[src/rtl/time_sync_ctrl.sv]
// time_sync_ctrl: requests host time over UART ("T?\n"), awaits the parser,
// range-checks and loads clock counters. Option: TIME_SYNC_UNSOLICITED_EN.
module time_sync_ctrl #(
  parameter int CLK_HZ     = 50000000,
  parameter int RESYNC_S   = 3600,
  parameter int TIMEOUT_MS = 500,
  parameter int MAX_RETRY  = 3
) (
  input  logic       clk,
  input  logic       rst,
  input  logic       start,
  input  logic       tx_ready,
  output logic       tx_valid,
  output logic [7:0] tx_data,
  output logic       p_rst,
  input  logic       p_synced,
  input  logic [4:0] p_hour,
  input  logic [5:0] p_min,
  input  logic [5:0] p_sec,
  output logic       load,
  output logic [4:0] load_hour,
  output logic [5:0] load_min,
  output logic [5:0] load_sec,
  output logic       locked,
  output logic       fail,
  output logic [3:0] retry_cnt
);

  localparam int TIMEOUT_CYC = CLK_HZ / 1000 * TIMEOUT_MS;
  localparam int PW = (CLK_HZ > 1) ? $clog2(CLK_HZ) : 1;
  localparam int IW = $clog2(RESYNC_S + 1);
  localparam int TW = $clog2(TIMEOUT_CYC + 1);

  typedef enum logic [2:0] {
    S_IDLE,
    S_CLR,
    S_TX0,
    S_TX1,
    S_TX2,
    S_WAIT,
    S_CHECK
  } state_t;

  state_t state, state_nx;

  logic [PW-1:0] presc;
  logic [IW-1:0] ivl;
  logic [TW-1:0] tcnt, tcnt_nx;
  logic [4:0] cap_h, cap_h_nx, hold_h;
  logic [5:0] cap_m, cap_m_nx, hold_m;
  logic [5:0] cap_s, cap_s_nx, hold_s;
  logic       locked_nx, fail_nx;
  logic [3:0] retry_nx, retry_inc;
  logic       unsol_q, unsol_nx;
  logic       load_c, p_rst_c, tx_valid_c;
  logic [7:0] tx_data_c;
  logic       ivl_clr, att_fail;
  logic       tick, expiry, chk_ok;

  assign tick   = presc == PW'(CLK_HZ - 1);
  assign expiry = tick && (ivl == IW'(RESYNC_S - 1));
  assign chk_ok = (cap_h <= 5'd23) && (cap_m <= 6'd59)
               && (cap_s <= 6'd59);
  assign retry_inc = retry_cnt + 4'd1;

  always_ff @(posedge clk) begin
    if (rst) begin
      presc <= '0;
      ivl   <= '0;
    end else begin
      presc <= tick ? '0 : presc + PW'(1);
      if (ivl_clr)
        ivl <= '0;
      else if (tick)
        ivl <= expiry ? '0 : ivl + IW'(1);
    end
  end

  always_ff @(posedge clk) begin
    if (rst) begin
      state     <= S_CLR;
      tcnt      <= '0;
      cap_h     <= '0;
      cap_m     <= '0;
      cap_s     <= '0;
      hold_h    <= '0;
      hold_m    <= '0;
      hold_s    <= '0;
      locked    <= 1'b0;
      fail      <= 1'b0;
      retry_cnt <= '0;
      unsol_q   <= 1'b0;
    end else begin
      state     <= state_nx;
      tcnt      <= tcnt_nx;
      cap_h     <= cap_h_nx;
      cap_m     <= cap_m_nx;
      cap_s     <= cap_s_nx;
      locked    <= locked_nx;
      fail      <= fail_nx;
      retry_cnt <= retry_nx;
      unsol_q   <= unsol_nx;
      if (load_c) begin
        hold_h <= cap_h;
        hold_m <= cap_m;
        hold_s <= cap_s;
      end
    end
  end

  always_comb begin
    state_nx   = state;
    tcnt_nx    = tcnt;
    cap_h_nx   = cap_h;
    cap_m_nx   = cap_m;
    cap_s_nx   = cap_s;
    locked_nx  = locked;
    fail_nx    = fail;
    retry_nx   = retry_cnt;
    unsol_nx   = unsol_q;
    load_c     = 1'b0;
    p_rst_c    = 1'b0;
    tx_valid_c = 1'b0;
    tx_data_c  = 8'h00;
    ivl_clr    = 1'b0;
    att_fail   = 1'b0;
    unique case (state)
      S_IDLE: begin
        if (start || expiry) begin
          retry_nx = '0;
          state_nx = S_CLR;
        end
`ifdef TIME_SYNC_UNSOLICITED_EN
        else if (p_synced) begin
          cap_h_nx = p_hour;
          cap_m_nx = p_min;
          cap_s_nx = p_sec;
          unsol_nx = 1'b1;
          state_nx = S_CHECK;
        end
`endif
      end
      S_CLR: begin
        p_rst_c  = 1'b1;
        state_nx = S_TX0;
      end
      S_TX0: begin
        tx_valid_c = 1'b1;
        tx_data_c  = 8'h54;
        if (tx_ready) state_nx = S_TX1;
      end
      S_TX1: begin
        tx_valid_c = 1'b1;
        tx_data_c  = 8'h3F;
        if (tx_ready) state_nx = S_TX2;
      end
      S_TX2: begin
        tx_valid_c = 1'b1;
        tx_data_c  = 8'h0A;
        if (tx_ready) begin
          tcnt_nx  = '0;
          state_nx = S_WAIT;
        end
      end
      S_WAIT: begin
        // a frame landing in the expiry cycle still counts
        if (p_synced) begin
          cap_h_nx = p_hour;
          cap_m_nx = p_min;
          cap_s_nx = p_sec;
          unsol_nx = 1'b0;
          state_nx = S_CHECK;
        end else if (tcnt == TW'(TIMEOUT_CYC - 1)) begin
          att_fail = 1'b1;
        end else begin
          tcnt_nx = tcnt + TW'(1);
        end
      end
      S_CHECK: begin
        unsol_nx = 1'b0;
        if (chk_ok) begin
          load_c    = 1'b1;
          locked_nx = 1'b1;
          fail_nx   = 1'b0;
          retry_nx  = '0;
          ivl_clr   = unsol_q;
          state_nx  = S_IDLE;
        end else if (unsol_q) begin
          state_nx = S_IDLE;
        end else begin
          att_fail = 1'b1;
        end
      end
      default: state_nx = S_IDLE;
    endcase
    if (att_fail) begin
      retry_nx = retry_inc;
      if (retry_inc < 4'(MAX_RETRY)) begin
        state_nx = S_CLR;
      end else begin
        fail_nx   = 1'b1;
        locked_nx = 1'b0;
        state_nx  = S_IDLE;
      end
    end
  end

  assign p_rst     = p_rst_c & ~rst;
  assign tx_valid  = tx_valid_c & ~rst;
  assign tx_data   = rst ? 8'h00 : tx_data_c;
  assign load      = load_c & ~rst;
  assign load_hour = load ? cap_h : hold_h;
  assign load_min  = load ? cap_m : hold_m;
  assign load_sec  = load ? cap_s : hold_s;

endmodule

[config.mk]
export PLATFORM = ihp-sg13g2
export DESIGN_NAME = time_sync_ctrl
export DESIGN_NICKNAME = d
export VERILOG_FILES = /design/src/rtl/time_sync_ctrl.sv
export SDC_FILE = /design/constraint.sdc
export NUM_CORES = 1
export LEC_CHECK = 0
export BUFFER_PORTS_ARGS = -buffer_cell sg13g2_buf_4
export CAP_MARGIN = 20
export CORE_ASPECT_RATIO = 1.4
export CORE_MARGIN = 20
export CORE_UTILIZATION = 40
export DETAILED_ROUTE_END_ITERATION = 8
export PLACE_DENSITY = 0.57
export SLEW_MARGIN = 10
export SYNTH_ARGS = -nofsm -noshare
export SYNTH_HDL_FRONTEND = slang
export SYNTH_SLANG_ARGS = --single-unit
[constraint.sdc]
create_clock -name clk -period 3.1 [get_ports clk]
set_clock_uncertainty 0.2 [all_clocks]
set_input_delay 0.31 -clock clk [delete_from_list [all_inputs] [get_ports clk]]
set_output_delay 0.31 -clock clk [all_outputs]
set_load 0.01 [all_outputs]
Word level (Yosys, flattened, before mapping)
Cells that the tools add are included.
Word-level totals
  output and inout bits: 34
  input bits: 22
  bits in registers: 107
  logic and storage cells: 107
Operators by class
  $lt $le $gt $ge: 4
  equality and inequality tests: 20
  $add $sub $neg: 4
  mux-type cells: 45
  bitwise operators: 4
  reductions and logical operators: 16
Operators with widths (count)
  25-bit two-way mux: 3
  25-bit case mux with 2 select lines: 1
  26-bit by 1-bit adder with 26-bit output (second input constant): 1
  26-bit == test (second input constant): 1
  25-bit by 1-bit adder with 25-bit output (second input constant): 1
  25-bit == test (second input constant): 1
  3-bit two-way mux: 8
  3-bit case mux with 7 select lines: 1
  7-bit case mux with 3 select lines: 1
  1-bit two-way mux: 20
  3-bit != test (second input constant): 6
  12-bit by 1-bit adder with 12-bit output (second input constant): 1
  12-bit == test (second input constant): 1
  6-bit <= comparator (second input constant): 2
  12-bit two-way mux: 1
  4-bit two-way mux: 3
  6-bit two-way mux: 2
  3-bit == test (second input constant): 3
  8-bit two-way mux: 1
  2-bit != test (second input constant): 4
  4-bit case mux with 2 select lines: 1
  3-bit by 2-bit == test with 1-bit output (second input constant): 2
  6-bit AND reduction: 1
  5-bit <= comparator (second input constant): 1
  other kinds (18): 26

Logic depth before layout (Yosys ltp)
Gate-level depths: netlist (run 1).
  depth after elaboration: 7
  gate-level depth with buffers: 9
  depth with buffers taken out: 6

Least setup slack after synthesis (run 1)
OpenSTA, ideal clock, no wires.
  path kind: reg-to-output
  start: register state[0]
  end: output load_min[1]
  required time: 2.590 ns
  setup slack: 1.360 ns
  cell stages (with the launch flop): 10
  buffers on the path: 4
  arrival: 1.230 ns
  cell sequence: dfrbpq_1 -> buf_4 -> inv_1 -> nand3_1 -> or2_1 -> buf_4 -> nor2_1 -> buf_2 -> buf_4 -> mux2_1
On the way
  word-level cells in the longest chain between the ends: 4
RTL lines
  start, declared: RTL line 44  | state_t state, state_nx;
  start signal, assigned: RTL line 94  | state <= state_nx;
  3-bit == test: RTL line 127  | unique case (state)
  1-bit two-way mux: RTL line 127
  1-bit AND: RTL line 211  | assign load = load_c & ~rst;
  named net load: RTL line 20  | output logic load,
  6-bit two-way mux: RTL line 213  | assign load_min = load ? cap_m : hold_m;
  end, declared: RTL line 22  | output logic [5:0] load_min,
The timed path passes the listed nets, and every way through them passes these cells.

Worst setup path after layout (run 1)
  start: register state[0]
  end: output load_hour[4]
On the way
  word-level cells in the longest chain between the ends: 4
RTL lines
  3-bit == test: RTL line 127
  1-bit two-way mux: RTL line 127
  1-bit AND: RTL line 211
  5-bit two-way mux: RTL line 212  | assign load_hour = load ? cap_h : hold_h;
  end, declared: RTL line 21  | output logic [4:0] load_hour,
Every way passes these cells.

==> results of run 1 <==
-- through the flow --
step                power [mW]  worst slack (ns)
global route              3.31             0.655
finish                    3.21             0.818
detailed placement        2.04              1.13
CTS                       3.24             0.805
global placement          2.04              1.19
floorplan                 1.98              1.36
-- power groups by stage --
stage          Clock (mW)  Sequential, mW  Combinational (mW)
6_report             1.18            1.88               0.154
5_1_grt              1.26            1.88               0.172
4_1_cts              1.21            1.88               0.153
3_5_place_dp            0            1.90               0.140
3_3_place_gp            0            1.90               0.139
2_1_floorplan           0            1.89              0.0910
-- metal layers --
metal | vias up | share of wire (%)
Metal1 | 2411 | -
Metal2 | 1965 | 58
Metal3 | 85 | 39
Metal4 | 2 | 3.0
Metal5 | - | 0.075
-- Yosys cell counts, drive strengths merged --
| library cell | instances | share of area (%) |
|---|---|---|
| dfrbpq | 106 | 51 |
| nand2 | 94 | 6.7 |
| nor2 | 71 | 5.2 |
| a21oi | 53 | 4.7 |
| buf | 43 | 3.7 |
| xor2 | 34 | 4.9 |
| nand3 | 28 | 2.5 |
| nand4 | 24 | 2.6 |
| xnor2 | 21 | 3.0 |
| mux2 | 18 | 3.2 |
| o21ai | 16 | 1.4 |
| inv | 15 | 0.81 |
| and4 | 11 | 1.6 |
| nand2b | 11 | 0.98 |
| nor4 | 11 | 1.5 |
| and2 | 9 | 0.81 |
| nor2b | 9 | 0.81 |
| a21o | 7 | 0.88 |
| and3 | 6 | 0.75 |
| nor3 | 6 | 0.54 |
| or2 | 5 | 0.45 |
| or4 | 5 | 0.72 |
| a22oi | 2 | 0.21 |
| nand3b | 2 | 0.25 |
| or3 | 2 | 0.25 |
| a221oi | 1 | 0.14 |
| tiehi | 1 | 0.072 |
| tielo | 1 | 0.072 |
-- worst max path at each step --
| stage | endpoint | slack (ns) | depth (start not counted) |
|---|---|---|---|
| after floorplan | load_min[1] | 1.36 | 9 |
| after global placement | load_sec[2] | 1.19 | 7 |
| after detailed placement | load_hour[4] | 1.13 | 7 |
| after CTS | load_hour[4] | 0.81 | 7 |
| after global routing | load_min[5] | 0.65 | 7 |
| final | load_hour[4] | 0.82 | 7 |
-- worst max-delay path, delay by kind of cell, from the launching register on --
| kind | cells | cell delay (ns) |
|---|---|---|
| multiplexers | 1 | 0.22 |
| flip-flops | 1 | 0.23 |
| AND/OR/NAND/NOR | 3 | 0.54 |
| buffers and inverters | 3 | 0.48 |
-- cell families (layout without fill, tap and decap cells) --
logic type	Yosys count	count (layout)	share of synthesized area, %
buf+inv	58	139	4.51
flops	106	106	51.2
other cells	2	107	0.143
mux	18	18	3.22
compound gates	79	79	7.41
xor+xnor	55	55	7.87
simple gates	294	294	25.6
-- flip-flops by register name, indices dropped and copies added (netlist names) --
signal / cells
hold_s: 6
fail: 1
state: 3
tcnt: 25
retry_cnt: 4
hold_m: 6
locked: 1
cap_h: 5
ivl: 12
presc: 26
hold_h: 5
cap_m: 6
cap_s: 6
-- area by class of cell --
cell class / instances / area share, %
clock buffers: 17 / 5.95
clock inverters: 6 / 0.259
inverters: 15 / 0.649
multi-input cells: 446 / 35.5
flip-flops and latches: 106 / 41.3
tie cells: 107 / 6.17
repair buffers: 101 / 10.2
==> summary.txt, run 1 <==
Status
  • Status: finished with violations
  • Failing checks: max-fanout violations

Clocking
  • Hold-fix buffer count after cts: 17
  • Post-CTS Setup Bufs: 0
  • Resize count post-CTS: 0
  • Clock root cell: buf_8
  • TritonCTS buffer count: 17
  • Clk sink count: 106
  • CTS tree: done
  • Clk buf depth: 2
  • Skew-Pair Late Insertion Delay: about 0.30 ns
  • H-tree levels: 4
  • Worst-path clk slew: about 0.030 ns

STA
  • Hold Vio Cnt, Final: 0
  • Final Max Tran Viols: 0
  • Unrepaired setup endpoints after global routing: no
  • Max-fanout violation count: 1
  • Hold_ws: ~0.074 ns
  • Min cycle time layout: 2.28 ns
  • Achievable Freq: 438 MHz
  • Final setup viols: 0
  • Total negative slack: 0 ns
  • Worst slew pin tran: 0.380 ns
  • Final period util: around 74%
  • Slew margin rel.: ~85%

GRT
  • GR Util Metal2: 17.4%
  • Number of global-route vias before repair: 4512
  • Tot GR Track Use: between 6 and 7%
  • Antenna violations before repair: 0
  • Grt Metal3 use: 8.60%
  • GR peak layer: Metal2
  • Gr ovfl total: 0
  • First-pass GRT wire length: 28600 µm
  • Largest net degree at the start of global routing: 17
  • Routing usage on Metal4: 0%

Job
  • Max cap viols: 0

Worst setup path
  • Max incr delay on CP: between 0.2 and 0.3 ns
  • RR Startpoint: state[0]$_SDFFE_PP1P_
  • Slowest cell on crit path: buf_1
  • Critical path endpoint category: output port
  • Reg2reg end: cap_m[2]$_SDFFE_PP0P_
  • CP Launch Type: register
  • Cells along the critical path: inv_1, nand3_1, or2_1, nor2_1, buf_1, mux2_1, buf_4
  • Critical path class: reg2out
  • Worst setup path startpoint: state[0]$_SDFFE_PP1P_
  • Arr. time, crit path: approximately 1.8 ns
  • CP Max Fanout: 8
  • Worst reg-to-reg path cell count: 7
  • Critical path required time: 2.59 ns
  • Reg-to-reg slack, setup: 1.19 ns

Detailed routing
  • DR vias: 4463
  • WL per Instance: 21.8 µm
  • Via density: 5.59
  • DRT Metal2 WL: 10000 µm
  • Drt initial violations: 284
  • Final ANT Viol Nets: 0
  • WL Metal3: 6860 µm
  • Router iterations before antenna repair: 4
  • Routed wl Metal4: 519 µm
  • DRT Wirelength: 17400 µm
  • # DRC: 0

Yosys
  • Average size of a mapped cell: 16.6 µm²
  • Synth Instances: 612
  • Synth warn: 1
  • Netlist cell types: 33
  • Area of the mapped netlist: 10100 µm²
  • Post-synthesis register bit count: 106
  • Seq/Total Area, Yosys: 51.2%

Pwr
  • Total leakage power: 825 nW
  • Part of the power in combinational logic: 4.8%
  • Clock network power share: 36.6%
  • Power per cell area: 255 nW/µm²
  • Internal power: 2.71 mW
  • Seq pwr share: 58.6%
  • Worst vdd ir: approximately 3.7 mV
  • Sw power: approximately 0.50 mW
  • Switching Share: ~15%

Die
  • # IOs: 56
  • Die area: roughly 40000 µm²
  • Die width: 175 µm
  • Core area: between 20000 and 25000 µm²
  • Initial Util: roughly two fifths
  • Die height: 228 µm
  • Rows: 49
  • Num tapcells: 0

Layout
  • Layout area overhead: 24.1%
  • Area of the multi-input gates: around 4500 µm²
  • FF+latch area: around 5200 µm²
  • Commonest cells after routing, fill and taps aside: dfrbpq_1 (106), tiehi (106), nand2_1 (94)
  • Finished Core Util: 50.7%
  • Layout net count: roughly 820
  • Ratio of cells with drive above 1 in the final layout: under 10%
  • Layout Cells excl Fill: 798
  • N_diodes: 0
  • Final Instance Area: 12600 µm²
  • Filler Cells Inserted: 1426

Placed design
  • Placer Congestion: 0.503
  • Placed wire-length estimate: between 10000 and 15000 µm
  • Number of port buffers: 54
  • Dpl cell area: 11500 µm²
  • # placed instances: 758

Worst hold path
  • Hold Path Cell Cnt: 3
  • Hold Path Origin: tx_ready
  • Worst Hold Endpoint: state[2]$_SDFFE_PP0P_
  • Worst Hold Class: in2reg
Power figures use the tool's default switching activity.
==> inputs of run 2 (changes only) <==
==> constraint.sdc (replaced) <==
create_clock -name clk -period 2.37 [get_ports clk]
set_clock_uncertainty 0.2 [all_clocks]
set_input_delay 0.237 -clock clk [delete_from_list [all_inputs] [get_ports clk]]
set_output_delay 0.237 -clock clk [all_outputs]
set_load 0.01 [all_outputs]
==> summary.txt, run 2 (synthesized netlist as in run 1, its figures left out) <==
Pwr
  • Power per cell area: 333 nW/µm² (+31%)
  • Total leakage power: 826 nW (+0.18%)
  • Worst vdd ir: 10.5 mV (+190%)
  • Total power: 4.20 mW (+31%)

STA
  • Unrepaired setup endpoints after global routing: no
  • Achievable Freq: 468 MHz
  • Final setup viols: 0 (unchanged)
  • Final Max Tran Viols: 0 (unchanged)
  • Final period util: 90.1%
  • Min cycle time layout: 2.14 ns
  • Slew margin rel.: 83.5% (-1.3 points)
  • Max-fanout violation count: 1 (unchanged)
  • Hold Vio Cnt, Final: 0 (unchanged)
  • Total negative slack: 0 ns (unchanged)
  • Worst slew pin tran: 0.413 ns (+0.0331 ns)

Worst hold path
  • Hold Path Origin: p_synced
  • Worst Hold Class: in2reg

Worst setup path
  • CP Launch Type: register
  • Slowest cell on crit path: buf_2
  • Cells along the critical path: inv_1, nand3_1, or2_1, nor2_1, buf_2, mux2_1, buf_4
  • Arr. time, crit path: 1.70 ns (-0.07 ns)
  • Critical path class: reg2out
  • Worst setup path startpoint: state[0]$_SDFFE_PP1P_
  • Critical path endpoint category: output port
  • Critical path required time: 1.93 ns (-0.66 ns)
  • Bufs and invs on worst path: 3 (unchanged)
  • Max incr delay on CP: 0.22 ns (-0.04 ns)
  • RR Startpoint: presc[1]$_SDFF_PP0_
  • CP Max Fanout: 8 (unchanged)
  • Largest delay share family, worst path: simple AND/OR/NAND/NOR gates

Clocking
  • Clock root cell: buf_8
  • H-tree levels: 4 (unchanged)
  • Skew-Pair Late Insertion Delay: 0.29 ns (about the same)
  • Clk sink count: 106 (unchanged)
  • Clk buf depth: 2 (unchanged)
  • Post-CTS Setup Bufs: 0 (unchanged)
  • CTS tree: done
  • Worst-path clk slew: 0.03 ns (about the same)
  • TritonCTS buffer count: 17 (unchanged)

Status
  • Status: finished with violations
  • Failing checks: max-fanout violations

Layout
  • Layout net count: 817 (+0.12%)
  • Biggest regs: presc x26, tcnt x25, ivl x12
  • Layout area overhead: 24.4%
  • Filler Cells Inserted: 1432 (+0.42%)
  • Ratio of cells with drive above 1 in the final layout: 10.0% (+0.36 points)
  • N_diodes: 0 (unchanged)
  • Largest register FFs: 26 (unchanged)
  • Commonest cells after routing, fill and taps aside: dfrbpq_1 (106), tiehi (106), nand2_1 (94)
  • Largest Register: presc
  • Final Instance Area: 12600 µm² (+0.17%)

Die
  • Rows: 49 (unchanged)
  • Die height: 228 µm (unchanged)
  • Num tapcells: 0 (unchanged)
  • # IOs: 56 (unchanged)
  • Die width: 175 µm (unchanged)
  • Core area: 24800 µm² (unchanged)
  • Initial Util: 40.9% (unchanged)
  • Die area: 39900 µm² (unchanged)

Detailed routing
  • WL Metal3: 7230 µm (+5.5%)
  • WL per Instance: 22.3 µm (+2.1%)
  • DR vias: 4579 (+2.6%)
  • Via density: 5.73 (+2.5%)
  • Drt initial violations: 174 (-39%)
  • Final ANT Viol Nets: 0 (unchanged)
  • DRT Metal2 WL: 10200 µm (+1.8%)
  • Routed wl Metal4: 360 µm (-31%)
  • # DRC: 0 (unchanged)
  • Router iterations before antenna repair: 4 (unchanged)
  • DRT Wirelength: 17800 µm (+2.2%)

GRT
  • Antenna violations before repair: 0 (unchanged)
  • Number of global-route vias before repair: 4622 (+2.4%)
  • First-pass GRT wire length: 29200 µm (+2.0%)
  • Largest net degree at the start of global routing: 17 (unchanged)
  • Tot GR Track Use: 6.27% (+0.047 points)
  • Gr ovfl total: 0 (unchanged)

Placed design
  • Number of port buffers: 54 (unchanged)
  • Placer Congestion: 0.501 (-0.24%)
  • Dpl cell area: 11500 µm² (about the same)
  • Placed wire-length estimate: 13900 µm (+1.4%)

Job
  • Max cap viols: 0 (unchanged)
## run 2: where the power goes
part / internal, mW / switching (mW)
Combinational: 0.0875 / 0.117
Sequential: 2.45 / 0.0122
Clock: 1.02 / 0.525
## run 2: cell type report
cell class / instances / area [µm²] / area share, %
Inverter: 15 / 81.6 / 0.648
Timing Repair Buffer: 102 / 1300 / 10.3
Sequential cell: 106 / 5190 / 41.2
Tie cell: 107 / 777 / 6.16
Multi-Input combinational cell: 446 / 4470 / 35.5
Clock buffer: 17 / 749 / 5.94
Clock inverter: 6 / 32.7 / 0.259
## run 2: worst register-to-register path, delay by kind of cell, from the launching register on
family	cells	stage delay, ns
flops	1	0.22
simple gates	3	0.83
compound gates	3	0.50
## run 2: layer usage
metal   track usage [%]  share of wire, %
Metal2             17.2                57
Metal5                0                 0
Metal4                0               2.0
Metal3             8.93                41
## run 2: worst paths after layout
| kind | endpoint | slack (ns) | depth (start not counted) |
|---|---|---|---|
| worst min register to register | hold_s[2]$_SDFFE_PP0P_ | 0.10 | 2 |
| worst min-delay path | state[1]$_SDFFE_PP0P_ | 0.04 | 5 |
| worst max register to register | retry_cnt[2]$_SDFFE_PP0P_ | 0.51 | 6 |
| worst max-delay path | load_sec[5] | 0.23 | 7 |
## run 2: stage by stage
stage	hold WS [ns]	cells	utilization, %	worst slack (ns)
2_1_floorplan	0.0775	717	-	0.703
3_3_place_gp	0.0908	758	46.5	0.520
3_5_place_dp	0.0929	758	46.5	0.467
4_1_cts	0.0161	799	50.8	0.133
5_1_grt	0.0445	799	50.8	0.0593
6_report	0.0362	799	50.8	0.235
## run 2: timing repair
action / in CTS / in global routing
hold buffers: 18 / 0
resized for setup: 0 / 2
hold endpoints to repair: 19 / 0
endpoints found under the setup margin: 0 / 10
==> inputs of run 3 (changes only) <==
--- a/config.mk
+++ b/config.mk
@@ -12,6 +12,8 @@
 export CORE_UTILIZATION = 40
 export DETAILED_ROUTE_END_ITERATION = 8
 export PLACE_DENSITY = 0.57
+export SETUP_SLACK_MARGIN = 0.4
+export SKIP_CTS_REPAIR_TIMING = 1
 export SLEW_MARGIN = 10
 export SYNTH_ARGS = -nofsm -noshare
 export SYNTH_HDL_FRONTEND = slang
==> summary.txt, run 3 (synthesized netlist as in run 1, its figures left out) <==
Clocking
  • Worst-path clk slew: 0.03 ns (about the same)
  • H-tree levels: 4 (unchanged)
  • CTS tree: done
  • TritonCTS buffer count: 17 (unchanged)
  • Clk buf depth: 2 (unchanged)
  • Clock root cell: buf_8
  • Clk sink count: 106 (unchanged)
  • Skew-Pair Late Insertion Delay: 0.30 ns (about the same)

Layout
  • Finished Core Util: 51.2% (+0.39 points)
  • Layout Cells excl Fill: 806 (+0.88%)
  • Filler Cells Inserted: 1421 (-0.77%)
  • Ratio of cells with drive above 1 in the final layout: 10.7% (+0.66 points)
  • Final Instance Area: 12700 µm² (+0.76%)
  • Biggest regs: presc x26, tcnt x25, ivl x12
  • Area of the multi-input gates: 4490 µm² (+0.28%)
  • Largest register FFs: 26 (unchanged)
  • Largest Register: presc
  • Most common cell after layout, fill and taps aside: tiehi
  • Layout area overhead: 25.3%
  • Layout net count: 824 (+0.86%)
  • FF+latch area: 5190 µm² (about the same)
  • Commonest cells after routing, fill and taps aside: tiehi (106), dfrbpq_1 (105), nand2_1 (92)
  • N_diodes: 0 (unchanged)

Worst setup path
  • RR Startpoint: presc[1]$_SDFF_PP0_
  • Critical path endpoint category: output port
  • CP Max Fanout: 8 (unchanged)
  • Reg2reg end: retry_cnt[2]$_SDFFE_PP0P_
  • Worst reg-to-reg path cell count: 6 (unchanged)
  • Reg-to-reg slack, setup: 0.52 ns (about the same)
  • Slowest cell on crit path: dfrbpq_1
  • Max incr delay on CP: 0.20 ns (-0.02 ns)
  • Bufs and invs on worst path: 2 (-1)
  • Critical path required time: 1.93 ns (about the same)
  • CP Launch Type: register
  • Critical path class: reg2out
  • Largest delay share family, worst path: simple AND/OR/NAND/NOR gates
  • Cells along the critical path: nand4_1, nand3_1, or2_2, nor2_2, buf_8, mux2_1, buf_4
  • Arr. time, crit path: 1.43 ns (-0.27 ns)

Detailed routing
  • Routed wl Metal4: 320 µm (-11%)
  • # DRC: 0 (unchanged)
  • DRT Wirelength: 17900 µm (+0.51%)
  • WL Metal3: 7210 µm (-0.28%)
  • WL per Instance: 22.2 µm (-0.36%)
  • Drt initial violations: 189 (+8.6%)
  • Final ANT Viol Nets: 0 (unchanged)
  • DR vias: 4602 (+0.50%)
  • DRT Metal2 WL: 10300 µm (+1.2%)
  • Via density: 5.71 (-0.37%)
  • Router iterations before antenna repair: 4 (unchanged)

Placed design
  • Dpl cell area: 11500 µm² (unchanged)
  • Post-place setup slack: 0.467 ns (unchanged)
  • Number of port buffers: 54 (unchanged)
  • # placed instances: 758 (unchanged)
  • Placed wire-length estimate: 13900 µm (unchanged)
  • Placer Congestion: 0.501 (unchanged)

Die
  • Core area: 24800 µm² (unchanged)
  • Die width: 175 µm (unchanged)
  • # IOs: 56 (unchanged)
  • Num tapcells: 0 (unchanged)
  • Initial Util: 40.9% (unchanged)
  • Rows: 49 (unchanged)
  • Die height: 228 µm (unchanged)
  • Die area: 39900 µm² (unchanged)

GRT
  • Gr ovfl total: 0 (unchanged)
  • Number of global-route vias before repair: 4531 (-2.0%)
  • Largest net degree at the start of global routing: 17 (unchanged)
  • Antenna violations before repair: 0 (unchanged)
  • Tot GR Track Use: 6.20% (-0.062 points)
  • First-pass GRT wire length: 28900 µm (-1.2%)

STA
  • Max-fanout violation count: 1 (unchanged)
  • Worst slew pin tran: 0.407 ns (-0.00595 ns)
  • Min cycle time layout: 1.87 ns (-0.268 ns)
  • Hold Vio Cnt, Final: 0 (unchanged)
  • Achievable Freq: 535 MHz (+14%)
  • Slew margin rel.: 83.8% (+0.24 points)
  • Unrepaired setup endpoints after global routing: yes
  • Final setup margin: 0.503 ns (+0.268 ns)
  • Final setup viols: 0 (unchanged)
  • Total negative slack: 0 ns (unchanged)
  • Final Max Tran Viols: 0 (unchanged)
  • Final period util: 78.8% (-11 points)

Pwr
  • Total leakage power: 823 nW (-0.34%)
  • Power per cell area: 331 nW/µm² (-0.66%)
  • Worst vdd ir: 10.5 mV (-0.10%)

Status
  • Failing checks: max-fanout violations
  • Status: finished with violations

Worst hold path
  • Worst Hold Class: in2reg
  • Worst Hold Endpoint: state[1]$_SDFFE_PP0P_
  • Hold Path Cell Cnt: 5 (unchanged)
  • Hold Path Origin: p_synced

Job
  • Max cap viols: 0 (unchanged)
[run 3: changes by cell type in the layout (fill, tap and decap cells not counted), sizes merged]
cell	change
buf	+7
[run 3: report_power, final]
group          internal, mW  total [mW]  switching [mW]
clock                  1.02        1.54           0.526
sequential             2.45        2.46          0.0127
combinational        0.0887       0.206           0.117
[run 3: final cells by class]
| class | count | area share, % |
|---|---|---|
| timing repair buffer | 109 | 10.9 |
| tie | 107 | 6.11 |
| clock buffer | 17 | 5.90 |
| multi-input combinational | 446 | 35.3 |
| inverter | 15 | 0.657 |
| sequential | 106 | 40.9 |
| clock inverter | 6 | 0.257 |
[run 3: worst max path at each step]
stage | endpoint | cells past startpoint | startpoint | slack, ns
6_report | load_sec[3] | 7 | cap_s[5]$_SDFFE_PP0P_ | 0.50
5_1_grt | load_min[0] | 7 | state[0]$_SDFFE_PP1P_ | 0.39
4_1_cts | load_sec[3] | 7 | state[0]$_SDFFE_PP1P_ | 0.13
2_1_floorplan | load_min[1] | 9 | state[0]$_SDFFE_PP1P_ | 0.70
3_3_place_gp | retry_cnt[2]$_SDFFE_PP0P_ | 6 | presc[0]$_SDFF_PP0_ | 0.52
3_5_place_dp | load_sec[3] | 7 | state[0]$_SDFFE_PP1P_ | 0.47
[run 3: layer usage]
metal	GRT usage [%]	vias to the layer above	part of all wire [%]
Metal4	0	4	1.8
Metal2	17.1	2097	58
Metal5	0	-	0.13
Metal3	8.77	75	40
Metal1	-	2426	-
[run 3: per-stage QoR]
stage / hold slack [ns] / power [mW]
after global routing: 0.0473 / 4.33
after CTS: -0.112 / 4.22
after detailed placement: 0.0929 / 2.66
final: 0.0383 / 4.21
after global placement: 0.0908 / 2.66
after floorplan: 0.0775 / 2.59
[run 3: worst register-to-register path: cells and delay by family, from the launching register on]
family	cells	stage delay, ns
AO/OA/AOI/OAI	3	0.50
flip-flops	1	0.22
AND/OR/NAND/NOR	3	0.82
